### src/rtl/mmio_uart_tx.sv
// MMIO transmit-only UART: 16-byte register window feeding a byte FIFO and an 8N1 serializer.
// Optional even-parity bit (8E1) when UART_TX_PARITY_EN is defined; register writes are never stalled, overflowing pushes are dropped.
module mmio_uart_tx #(
    parameter logic [31:0] BASE_ADDR  = 32'h0000_1000,
    parameter logic [15:0] CLK_DIV    = 16'd868,
    parameter int          FIFO_DEPTH = 8
) (
    input  logic        clk,
    input  logic        reset,
    input  logic        WE,
    input  logic [31:0] A,
    input  logic [31:0] WD,
    output logic [31:0] RD,
    output logic        tx,
    output logic        irq
);
    localparam int PW = $clog2(FIFO_DEPTH);
    localparam int CW = PW + 1;

    typedef enum logic [2:0] {
        S_IDLE,
        S_START,
        S_DATA,
`ifdef UART_TX_PARITY_EN
        S_PARITY,
`endif
        S_STOP
    } state_t;

    state_t        state_q, state_d;
    logic [15:0]   div_q, div_d;
    logic [15:0]   div_lat_q, div_lat_d;
    logic [15:0]   timer_q, timer_d;
    logic [7:0]    shift_q, shift_d;
    logic [2:0]    bit_idx_q, bit_idx_d;
    logic          ovf_q, ovf_d;
    logic [PW-1:0] wr_ptr_q, wr_ptr_d;
    logic [PW-1:0] rd_ptr_q, rd_ptr_d;
    logic [CW-1:0] count_q, count_d;
    logic [7:0]    mem_q [FIFO_DEPTH];
`ifdef UART_TX_PARITY_EN
    logic          par_q, par_d;
`endif

    logic       sel;
    logic [1:0] off;
    logic       wr_tx, wr_st, wr_div;
    logic       full, empty, push, pop, busy;
    logic       unused_bits;

    assign sel         = (A[31:4] == BASE_ADDR[31:4]);
    assign off         = A[3:2];
    assign wr_tx       = WE && sel && (off == 2'd0);
    assign wr_st       = WE && sel && (off == 2'd1);
    assign wr_div      = WE && sel && (off == 2'd2);
    assign full        = (count_q == CW'(FIFO_DEPTH));
    assign empty       = (count_q == '0);
    assign push        = wr_tx && !full;
    assign busy        = (state_q != S_IDLE);
    assign irq         = empty && !busy;
    assign unused_bits = ^{WD[31:16], A[1:0]};

    always_comb begin
        RD = 32'd0;
        if (sel) begin
            unique case (off)
                2'd1:    RD = {23'd0, 5'(count_q), ovf_q, busy, empty, full};
                2'd2:    RD = {16'd0, div_q};
                default: RD = 32'd0;
            endcase
        end
    end

    always_comb begin
        tx = 1'b1;
        unique case (state_q)
            S_START: tx = 1'b0;
            S_DATA:  tx = shift_q[0];
`ifdef UART_TX_PARITY_EN
            S_PARITY: tx = par_q;
`endif
            default: tx = 1'b1;
        endcase
    end

    always_comb begin
        div_d = div_q;
        ovf_d = ovf_q;
        if (wr_div) div_d = (WD[15:0] == 16'd0) ? 16'd1 : WD[15:0];
        if (wr_st && WD[3]) ovf_d = 1'b0;
        if (wr_tx && full) ovf_d = 1'b1;
    end

    // Every state lasts div_lat cycles: the timer is reloaded with div_lat-1 on entry.
    always_comb begin
        state_d   = state_q;
        div_lat_d = div_lat_q;
        timer_d   = timer_q;
        shift_d   = shift_q;
        bit_idx_d = bit_idx_q;
`ifdef UART_TX_PARITY_EN
        par_d     = par_q;
`endif
        pop       = 1'b0;
        unique case (state_q)
            S_IDLE: begin
                if (!empty) pop = 1'b1;
            end
            S_START: begin
                if (timer_q == 16'd0) begin
                    state_d   = S_DATA;
                    timer_d   = div_lat_q - 16'd1;
                    bit_idx_d = 3'd0;
                end else begin
                    timer_d = timer_q - 16'd1;
                end
            end
            S_DATA: begin
                if (timer_q == 16'd0) begin
                    timer_d = div_lat_q - 16'd1;
                    shift_d = shift_q >> 1;
                    if (bit_idx_q == 3'd7) begin
`ifdef UART_TX_PARITY_EN
                        state_d = S_PARITY;
`else
                        state_d = S_STOP;
`endif
                    end else begin
                        bit_idx_d = bit_idx_q + 3'd1;
                    end
                end else begin
                    timer_d = timer_q - 16'd1;
                end
            end
`ifdef UART_TX_PARITY_EN
            S_PARITY: begin
                if (timer_q == 16'd0) begin
                    state_d = S_STOP;
                    timer_d = div_lat_q - 16'd1;
                end else begin
                    timer_d = timer_q - 16'd1;
                end
            end
`endif
            S_STOP: begin
                if (timer_q == 16'd0) begin
                    if (!empty) pop = 1'b1;
                    else state_d = S_IDLE;
                end else begin
                    timer_d = timer_q - 16'd1;
                end
            end
            default: state_d = S_IDLE;
        endcase
        // Frame start: the divisor is frozen here so mid-frame DIV writes only affect later frames.
        if (pop) begin
            state_d   = S_START;
            div_lat_d = div_q;
            timer_d   = div_q - 16'd1;
            shift_d   = mem_q[rd_ptr_q];
`ifdef UART_TX_PARITY_EN
            par_d     = ^mem_q[rd_ptr_q];
`endif
        end
    end

    always_comb begin
        wr_ptr_d = push ? wr_ptr_q + PW'(1) : wr_ptr_q;
        rd_ptr_d = pop  ? rd_ptr_q + PW'(1) : rd_ptr_q;
        unique case ({push, pop})
            2'b10:   count_d = count_q + CW'(1);
            2'b01:   count_d = count_q - CW'(1);
            default: count_d = count_q;
        endcase
    end

    always_ff @(posedge clk) begin
        if (push) mem_q[wr_ptr_q] <= WD[7:0];
    end

    always_ff @(posedge clk or negedge reset) begin
        if (!reset) begin
            state_q   <= S_IDLE;
            div_q     <= CLK_DIV;
            div_lat_q <= CLK_DIV;
            timer_q   <= 16'd0;
            shift_q   <= 8'd0;
            bit_idx_q <= 3'd0;
            ovf_q     <= 1'b0;
            wr_ptr_q  <= '0;
            rd_ptr_q  <= '0;
            count_q   <= '0;
`ifdef UART_TX_PARITY_EN
            par_q     <= 1'b0;
`endif
        end else begin
            state_q   <= state_d;
            div_q     <= div_d;
            div_lat_q <= div_lat_d;
            timer_q   <= timer_d;
            shift_q   <= shift_d;
            bit_idx_q <= bit_idx_d;
            ovf_q     <= ovf_d;
            wr_ptr_q  <= wr_ptr_d;
            rd_ptr_q  <= rd_ptr_d;
            count_q   <= count_d;
`ifdef UART_TX_PARITY_EN
            par_q     <= par_d;
`endif
        end
    end
endmodule

### config.mk
export PLATFORM = ihp-sg13g2
export DESIGN_NAME = mmio_uart_tx
export DESIGN_NICKNAME = d
export VERILOG_FILES = /design/src/rtl/mmio_uart_tx.sv
export SDC_FILE = /design/constraint.sdc
export NUM_CORES = 1
export LEC_CHECK = 0
export ABC_AREA = 1
export BUFFER_PORTS_ARGS = -buffer_cell sg13g2_buf_2
export CORE_MARGIN = 17
export CORE_UTILIZATION = 55
export DETAILED_ROUTE_END_ITERATION = 7
export PLACE_DENSITY = 0.78
export SLEW_MARGIN = 20
export SYNTH_ARGS = -nofsm -noshare
export SYNTH_HDL_FRONTEND = slang
export SYNTH_SLANG_ARGS = --single-unit
### constraint.sdc
create_clock -name clk -period 3.1 [get_ports clk]
set_input_delay 0.62 -clock clk [delete_from_list [all_inputs] [get_ports clk]]
set_output_delay 0.62 -clock clk [all_outputs]
set_load 0.05 [all_outputs]
==> metrics.cfg, run 1 <==
[min_path]
min-delay-start=mem_q[1][2]
holdPathEnd=mem_q[1][2]
whs_path_depth=2
hold_path_class=reg2reg

[sta]
slew_viol_final=0
tns_ns=0
drv_fanout=1
hold_viol=0
period_needed_ns=2.54
finalSetupViolCount=0
finalCritPeriodShare=0.819
max_freq_ghz=0.394
maxSlewHeadroom=0.809
finalClockSkew_ns=0.00639
worstMarginPinSlew_ns=0.480
rsz0062_at_grt=no
fin_ws_ns=0.562

[clocking]
clock-sinks=136
numCtsBuffers=49
cts_hold_buffers=0
path_clk_slew_ns=0.03
tritoncts=built
cts_max_path_buffers=3
htree_num_levels=5
cts_setup_buffers=0
cts-resized-gates=0
cts_root_buf=buf_8
clk_latency_ns=0.37

[run]
drv_cap=0

[logic_synthesis]
syn-cell-area_sq_mm=0.0130
synth_ff_type=dfrbpq_1
synth-simple-area-share=0.242
netlist_instances=871
synthTopCellsByArea=dfrbpq_1, o21ai_1, nand2_1, nand3_1, nor2_1
yosysSeqAreaShare=0.511
ys_types=35
synth_xor_area_frac=0.0223
muxShareOfSynthArea=0.00557
yosys.area.top_type=dfrbpq_1
synth_compound_area_frac=0.143
synth_comb_area_leader=simple AND/OR/NAND/NOR gates
synth_seq_cells=136
yosys.area.top_type_share=0.511
syn_avg_cell_area_sq_um=15.0
synth_warnings=1

[setup_path]
cp_cell_sequence=nor2_2, nand4_1, nor3_2, nand4_1, nor3_2, nand4_1, nand2_2, nand2_2, inv_4, nand2_2, buf_1, buf_1, buf_1, a21o_1, nand3_1
crit_buf_inv=4
cp.arrival_ns=2.78
timing.rr.start=timer_q[0]
critPathKind=reg2reg
cp-end-kind=register
r2r_cells=15
cp.required_ns=3.35
crit_path_start_kind=register
max_stage_delay_ns=0.28
cp_max_fo=8
cp_slowest_cell=nand4_1
r2r_setup_slack_ns=0.56
timing.rr.end=timer_q[14]
cp_top_family=simple AND/OR/NAND/NOR gates

[cells_and_area]
drive_above_1_share=0.129
num-nets-final=1149
final_util=0.679
diodes=0
multiInputGateArea_sq_mm=0.00539
seqCellArea_sq_mm=0.00666
final_common_cell=nand2_1
final_cell_mix=nand2_1, o21ai_1, dfrbpq_1, inv_1, buf_1
area_growth_pct=20.9
fillers=1150

[route]
num_vias=6333
ant_nets=0
wl_per_cell_microns=23.4
via_per_inst=5.82
drt-initial-drc-count=492
drt_first_pass_iters=6
drc=0
wl_mm=25.4

[grt]
grt.overflow.total=0
grt_pass1_vias=6450
grtUsageTotal=0.0981
grt_pass1_wl_mm=40.9
antenna_found_initial=0
grt_start_max_net_pins=17

[pwr]
vdd_ir_drop_max_mv=5.48
leakage_nw=559
total_power_mw=5.78
power_density_mw_per_mm2=367

[placed_design]
io_buffers=66
dp_slack_ns=0.427
gp_congestion=0.606
place_hpwl_mm=19.1

[floorplanning]
die_y_microns=188
fp.coreArea_sq_mm=0.0232
rows=40
tap-cell-count=0
dieArea_sq_mm=0.0353
io_pins=101
die_width_microns=188
initial_core_util=0.561

[status]
status=finished, violations left
violations=fanout limit

==> power by group <==
group	switching, mW	internal [mW]
registers	0.0388	2.49
logic	0.682	0.382
clock network	0.647	1.54
total	1.37	4.41
==> cell type report <==
class | instances | share of cell area
Sequential cell | 136 | 0.423
Multi-Input combinational cell | 595 | 0.342
Inverter | 85 | 0.0308
Tie cell | 80 | 0.0368
Clock inverter | 8 | 0.00276
Clock buffer | 49 | 0.0954
Timing Repair Buffer | 135 | 0.0698
==> cell families after synthesis <==
family | Yosys count
buf+inv | 138
simple gates | 378
compound gates | 193
flops | 136
other cells | 2
mux | 4
xor+xnor | 20
==> worst reg2reg max path, stage by stage, from the launching register on <==
cell	delay (ns)
dfrbpq_1	0.21
nor2_2	0.09
nand4_1	0.24
nor3_2	0.18
nand4_1	0.28
nor3_2	0.19
nand4_1	0.19
nand2_2	0.09
nand2_2	0.08
inv_4	0.05
nand2_2	0.09
buf_1	0.18
buf_1	0.18
buf_1	0.17
a21o_1	0.15
nand3_1	0.04
==> Yosys cell counts, types with 7 or more instances <==
cell type / number
nand4_1: 11
a22oi_1: 13
buf_1: 43
o21ai_1: 137
xnor2_1: 18
nor4_1: 10
nor3_1: 17
inv_1: 82
nor2_1: 62
nand2b_1: 25
nor2_2: 7
a21oi_1: 24
nand2_1: 158
nand3_1: 62
dfrbpq_1: 136
a221oi_1: 12
==> metrics by stage <==
step	hold slack, ns	area [sq um]	cells
6_report	0.286	15800	1088
5_1_grt	0.299	15800	1088
2_1_floorplan	0.262	13600	949
3_3_place_gp	0.273	14200	1031
4_1_cts	0.288	15800	1088
3_5_place_dp	0.280	14200	1031
==> per-layer routing <==
metal / wire length (microns) / global-route usage / share of wire
Metal5: 0 / 0 / 0
Metal4: 656 / 0 / 0.026
Metal3: 11500 / 0.159 / 0.45
Metal2: 13300 / 0.244 / 0.52
==> registers in the layout, indices dropped and copies added, names as in the netlist <==
| register | count |
|---|---|
| timer_q | 16 |
| state_q | 2 |
| shift_q | 8 |
| div_lat_q | 16 |
| count_q | 4 |
| mem_q | 64 |
| div_q | 16 |
| wr_ptr_q | 3 |
| rd_ptr_q | 3 |
| ovf_q | 1 |
| bit_idx_q | 3 |
==> worst max path at each step <==
stage / startpoint / to / slack (ns) / depth (start not counted)
3_3_place_gp: A[4] / count_q[3] / 0.48 / 16
5_1_grt: timer_q[0] / timer_q[14] / 0.33 / 15
6_report: timer_q[0] / timer_q[14] / 0.56 / 15
3_5_place_dp: A[4] / count_q[3] / 0.43 / 16
4_1_cts: timer_q[0] / timer_q[14] / 0.55 / 15
2_1_floorplan: A[14] / RD[13] / 0.67 / 6
No activity file was read; power rests on OpenSTA's default activity.
==> run 2: changes to the inputs <==
- ABC_AREA: 1 -> 0
- CORE_UTILIZATION: 55 -> 53
- clock period: 3.1 -> 2.14 ns (I/O delays scaled with it)
==> metrics.cfg, run 2 <==
[cells_and_area]
final_common_cell=dfrbpq_1  ; was nand2_1
drive_above_1_share=0.148  ; was 0.129
diodes=0  ; unchanged
largest_register=mem_q  ; unchanged
fin_area_sq_mm=0.0163  ; was 0.0158 sq mm
area_growth_pct=18.8  ; was 20.9%
final_cell_mix=dfrbpq_1, mux2_1, buf_2, tiehi, buf_1  ; was nand2_1, o21ai_1, dfrbpq_1, inv_1, buf_1
num-nets-final=967  ; was 1149
largest_reg_flops=64  ; unchanged

[setup_path]
cp.required_ns=1.71  ; was 3.35 ns
critPathKind=in2out  ; was reg2reg
cp-end-kind=output pin  ; was register
crit_path_start_kind=primary input  ; was register
cp.arrival_ns=1.58  ; was 2.78 ns
cp_max_fo=8  ; unchanged

[sta]
hold_viol=0  ; unchanged
worstMarginPinSlew_ns=0.428  ; was 0.480 ns
rsz0062_at_grt=no  ; unchanged
drv_fanout=1  ; unchanged
finalSetupViolCount=0  ; unchanged
slew_viol_final=0  ; unchanged
finalCritPeriodShare=0.937
period_needed_ns=2.01
maxSlewHeadroom=0.829  ; was 0.809
finalClockSkew_ns=0.0118  ; was 0.00639 ns
max_freq_ghz=0.499
tns_ns=0  ; unchanged

[clocking]
path_clk_slew_ns=0.02  ; was 0.03 ns
htree_num_levels=5  ; unchanged
cts_max_path_buffers=3  ; unchanged
clk_latency_ns=0.37  ; about the same
cts_setup_buffers=0  ; unchanged
numCtsBuffers=49  ; unchanged
tritoncts=built  ; unchanged
clock-sinks=136  ; unchanged
cts_root_buf=buf_8  ; unchanged

[route]
wl_mm=27.4  ; was 25.4 mm
wl_per_cell_microns=30.2  ; was 23.4 microns
drc=0  ; unchanged
via_per_inst=6.52  ; was 5.82
drt-initial-drc-count=390  ; was 492
ant_nets=0  ; unchanged
drt_first_pass_iters=5  ; was 6
num_vias=5910  ; was 6333

[grt]
grt_pass1_wl_mm=43.1  ; was 40.9 mm
antenna_found_initial=0  ; unchanged
grtUsageTotal=0.0973  ; was 0.0981
grt_pass1_vias=6121  ; was 6450
grt.overflow.total=0  ; unchanged
grt_start_max_net_pins=17  ; unchanged

[logic_synthesis]
netlist_instances=724  ; was 871
synth_warnings=1  ; unchanged
ys_types=35  ; unchanged
synth_seq_cells=136  ; unchanged
synth_ff_type=dfrbpq_1  ; unchanged
yosysSeqAreaShare=0.487  ; was 0.511
synthTopCellsByCount=dfrbpq_1, mux2_1, buf_1  ; was nand2_1, o21ai_1, dfrbpq_1
yosys.area.top_type=dfrbpq_1  ; unchanged
synth.most_common_cell=dfrbpq_1  ; was nand2_1
yosys.area.top_type_share=0.487  ; was 0.511
syn-cell-area_sq_mm=0.0137  ; was 0.0130 sq mm
synthTopCellsByArea=dfrbpq_1, mux2_1, mux4_1, buf_1, o21ai_1  ; was dfrbpq_1, o21ai_1, nand2_1, nand3_1, nor2_1
syn_avg_cell_area_sq_um=18.9  ; was 15.0 sq um

[floorplanning]
tap-cell-count=0  ; unchanged
die_width_microns=195  ; was 188 microns
dieArea_sq_mm=0.0379  ; was 0.0353 sq mm
initial_core_util=0.538  ; was 0.561
die_y_microns=195  ; was 188 microns
rows=42  ; was 40
io_pins=101  ; unchanged
fp.coreArea_sq_mm=0.0255  ; was 0.0232 sq mm

[pwr]
total_power_mw=6.68  ; was 5.78 mW
leakage_nw=684  ; was 559 nW
pwr-share-clk=0.472  ; was 0.378
p_switching_mw=1.02  ; was 1.37 mW
p_comb_frac=0.019  ; was 0.184
swShare=0.153  ; was 0.237
power_density_mw_per_mm2=411  ; was 367 mW/mm^2
power.internal_mw=5.66  ; was 4.41 mW
vdd_ir_drop_max_mv=5.49  ; was 5.48 mV
power_frac_seq=0.509  ; was 0.438

[status]
status=finished, violations left  ; unchanged
violations=fanout limit  ; unchanged

[placed_design]
place_hpwl_mm=20.6  ; was 19.1 mm
io_buffers=66  ; unchanged
gp_congestion=0.469  ; was 0.606
placedInstanceArea_sq_mm=0.0147  ; was 0.0142 sq mm

[run]
drv_cap=0  ; unchanged

[min_path]
hold_path_class=in2reg  ; was reg2reg

## run 2: final timing paths
kind / start / end / slack (ns) / depth (start not counted)
setup / recovery: A[16] / RD[12] / 0.13 / 7
hold / removal: WD[9] / div_q[9] / 0.23 / 2
setup reg to reg: timer_q[0] / bit_idx_q[1] / 0.32 / 7
hold reg to reg: shift_q[7] / shift_q[7] / 0.29 / 2
max in group asynchronous: reset / div_lat_q[0] / 1.29 / 3
min in group asynchronous: reset / timer_q[12] / 0.30 / 1
## run 2: cells by family (layout without fill, tap and decap cells)
group	after synthesis	after routing	synth area share
simple gates	219	219	0.152
xor+xnor	38	38	0.0403
other cells	2	80	0.00106
flops	136	136	0.487
compound gates	106	106	0.0762
mux	125	125	0.189
buf+inv	98	202	0.0544
## run 2: power by group through the flow
stage	clock network [mW]	registers (mW)	logic, mW
6_report	3.15	3.40	0.127
3_3_place_gp	0	3.43	0.118
5_1_grt	3.30	3.40	0.138
4_1_cts	3.16	3.40	0.122
3_5_place_dp	0	3.43	0.121
2_1_floorplan	0	3.43	0.0622
## run 2: worst max-delay path, cell delays in order
cell and delay, ns:
buf_2 0.06, nor4_1 0.22, nand3_1 0.19, nor3_2 0.11, and2_1 0.24, and2_1 0.16, buf_2 0.16
## run 2: routing by layer
layer / GRT usage / part of all wire / routed length, microns / up-vias
Metal1: - / - / - / 2974
Metal2: 0.267 / 0.57 / 15700 / 2736
Metal3: 0.131 / 0.37 / 10300 / 198
Metal4: 0.00895 / 0.050 / 1380 / 2
Metal5: 0 / 0.0011 / 29 / -
## run 2: final cells by class
type                       count  area, sq um
clock buffer                  49         1500
clock inverter                 8         43.5
fill                        1212         9200
inverter                      16         87.1
multi-input combinational    488         6280
sequential                   136         6660
tie                           80          581
timing repair buffer         129         1100
## run 2: per-stage QoR
stage | util | instances | setup slack, ns | hold slack (ns)
after floorplan | - | 802 | 0.153 | 0.267
after global placement | 0.577 | 849 | 0.144 | 0.282
after detailed placement | 0.577 | 849 | 0.0650 | 0.282
after CTS | 0.638 | 906 | 0.104 | 0.213
after global routing | 0.639 | 906 | 0.0228 | 0.210
final | 0.639 | 906 | 0.134 | 0.227
## run 2: repair_timing
item,4_1_cts,5_1_grt
resized for setup,0,1
hold buffers,0,0
setup endpoints to repair,0,1
==> run 3: changes to the inputs <==
- CORE_ASPECT_RATIO: not set -> 0.8
==> metrics.cfg, run 3 (same netlist as run 2, synthesis figures left out) <==
[grt]
grtUsageTotal=0.0997  ; was 0.0973
grt_pass1_wl_mm=43.1  ; about the same
antenna_found_initial=0  ; unchanged
grt_pass1_vias=6108  ; was 6121
grt.overflow.total=0  ; unchanged
grt_start_max_net_pins=17  ; unchanged

[status]
status=finished, violations left  ; unchanged
violations=fanout limit  ; unchanged

[sta]
fin_ws_ns=0.115  ; was 0.134 ns
rsz0062_at_grt=no  ; unchanged
finalClockSkew_ns=0.0103  ; was 0.0118 ns
period_needed_ns=2.03  ; was 2.01 ns
finalCritPeriodShare=0.946  ; was 0.937
max_freq_ghz=0.494  ; was 0.499 GHz
slew_viol_final=0  ; unchanged
drv_fanout=1  ; unchanged
worstMarginPinSlew_ns=0.516  ; was 0.428 ns
hold_viol=0  ; unchanged
tns_ns=0  ; unchanged
maxSlewHeadroom=0.794  ; was 0.829
hold_slack_ns=0.218  ; was 0.227 ns
finalSetupViolCount=0  ; unchanged

[setup_path]
timing.rr.end=shift_q[1]  ; was bit_idx_q[1]
r2r_setup_slack_ns=0.37  ; was 0.32 ns
cp_cell_sequence=buf_2, nor4_1, nand3_1, nor3_2, and2_2, nor2b_1, buf_2  ; was buf_2, nor4_1, nand3_1, nor3_2, and2_1, and2_1, buf_2
cp_max_fo=8  ; unchanged
cp.required_ns=1.71  ; about the same
max_stage_delay_ns=0.23  ; was 0.24 ns
critPathKind=in2out  ; unchanged
crit_path_start_kind=primary input  ; unchanged
path_common_cell=buf_2
timing.rr.start=timer_q[9]  ; was timer_q[0]
r2r_cells=6  ; was 7
cp.arrival_ns=1.60  ; was 1.58 ns
cp-end-kind=output pin  ; unchanged
cp_slowest_cell=and2_2  ; was and2_1

[pwr]
leakage_nw=663  ; was 684 nW
vdd_ir_drop_max_mv=11.4  ; was 5.49 mV
power.internal_mw=5.66  ; about the same
p_comb_frac=0.019  ; about the same
power_density_mw_per_mm2=412  ; was 411 mW/mm^2
pwr-share-clk=0.473  ; was 0.472
p_switching_mw=1.04  ; was 1.02 mW
swShare=0.155  ; was 0.153
power_frac_seq=0.508  ; was 0.509

[cells_and_area]
num-nets-final=968  ; was 967
diodes=0  ; unchanged
largest_reg_flops=64  ; unchanged
drive_above_1_share=0.149  ; was 0.148
final_common_cell=dfrbpq_1  ; unchanged
area_growth_pct=18.7  ; was 18.8%
largest_register=mem_q  ; unchanged
final_cell_mix=dfrbpq_1, mux2_1, buf_2, tiehi, buf_1  ; unchanged

[route]
wl_mm=27.6  ; was 27.4 mm
drc=0  ; unchanged
drt_first_pass_iters=4  ; was 5
num_vias=5803  ; was 5910
ant_nets=0  ; unchanged
drt-initial-drc-count=344  ; was 390
wl_per_cell_microns=30.4  ; was 30.2 microns
via_per_inst=6.40  ; was 6.52

[placed_design]
io_buffers=66  ; unchanged
place_hpwl_mm=20.5  ; was 20.6 mm
dp_slack_ns=0.0324  ; was 0.0650 ns
gp_congestion=0.601  ; was 0.469

[clocking]
clock-sinks=136  ; unchanged
htree_num_levels=5  ; unchanged
cts_max_path_buffers=3  ; unchanged
tritoncts=built  ; unchanged
numCtsBuffers=49  ; unchanged
cts_hold_buffers=0  ; unchanged
cts_root_buf=buf_8  ; unchanged
path_clk_slew_ns=0.03  ; was 0.02 ns
clk_latency_ns=0.37  ; about the same

[min_path]
min-delay-start=WD[8]  ; was WD[9]
hold_path_class=in2reg  ; unchanged
holdPathEnd=div_q[8]  ; was div_q[9]
whs_path_depth=2  ; unchanged

[floorplanning]
die_width_microns=214  ; was 195 microns
dieArea_sq_mm=0.0380  ; was 0.0379 sq mm
io_pins=101  ; unchanged
fp.coreArea_sq_mm=0.0250  ; was 0.0255 sq mm
rows=37  ; was 42
tap-cell-count=0  ; unchanged
initial_core_util=0.547  ; was 0.538
die_y_microns=178  ; was 195 microns

[run]
drv_cap=0  ; unchanged

-- run 3: cell count changes in the layout (fill, tap and decap cells not counted), sizes merged --
cell / change
buf: +1
-- run 3: how the worst max path moves through the flow --
stage	startpoint	end	slack, ns	depth (start not counted)
3_5_place_dp	A[7]	RD[9]	0.03	7
6_report	A[24]	RD[9]	0.11	7
4_1_cts	A[7]	RD[9]	0.03	7
3_3_place_gp	A[7]	RD[9]	0.1	7
2_1_floorplan	A[7]	RD[8]	0.15	6
5_1_grt	A[24]	RD[9]	0.01	7
-- run 3: timing repair --
action | CTS | global route
endpoints found under the hold margin | 0 | 0
setup endpoints to repair | 0 | 8
gates resized for setup | 0 | 2
setup buffers | 0 | 3
-- run 3: through the flow --
stage	instance area [sq um]	util	power [mW]	std cells
2_1_floorplan	14300	-	3.49	802
3_3_place_gp	14700	0.585	3.55	847
3_5_place_dp	14700	0.585	3.55	847
4_1_cts	16200	0.647	6.69	904
5_1_grt	16200	0.649	6.85	907
6_report	16200	0.649	6.69	907
-- run 3: layout make-up --
class | instances | area [sq um]
fill | 1171 | 8800
sequential | 136 | 6660
multi-input combinational | 488 | 6280
clock buffer | 49 | 1500
timing repair buffer | 130 | 1090
tie | 80 | 581
inverter | 16 | 87.1
clock inverter | 8 | 43.5
-- run 3: power by group through the flow --
stage	clock (mW)	combinational, mW	sequential (mW)
after floorplan	0	0.0622	3.43
after global placement	0	0.119	3.43
after detailed placement	0	0.122	3.43
after CTS	3.17	0.123	3.40
after global routing	3.32	0.140	3.40
final	3.17	0.128	3.40
-- run 3: metal layers --
layer   wire length, microns  vias to the layer above  track usage  share of wire
Metal1                     -                     2952            -              -
Metal2                 13200                     2670        0.229           0.48
Metal5                     0                        -            0              0
Metal3                 13400                      181        0.174           0.49
Metal4                   975                        0      0.00129          0.035
-- run 3: worst max-delay path: cells and delay by family --
family                 cells  cell delay (ns)
buffers and inverters      2             0.23
AND/OR/NAND/NOR            5             0.94
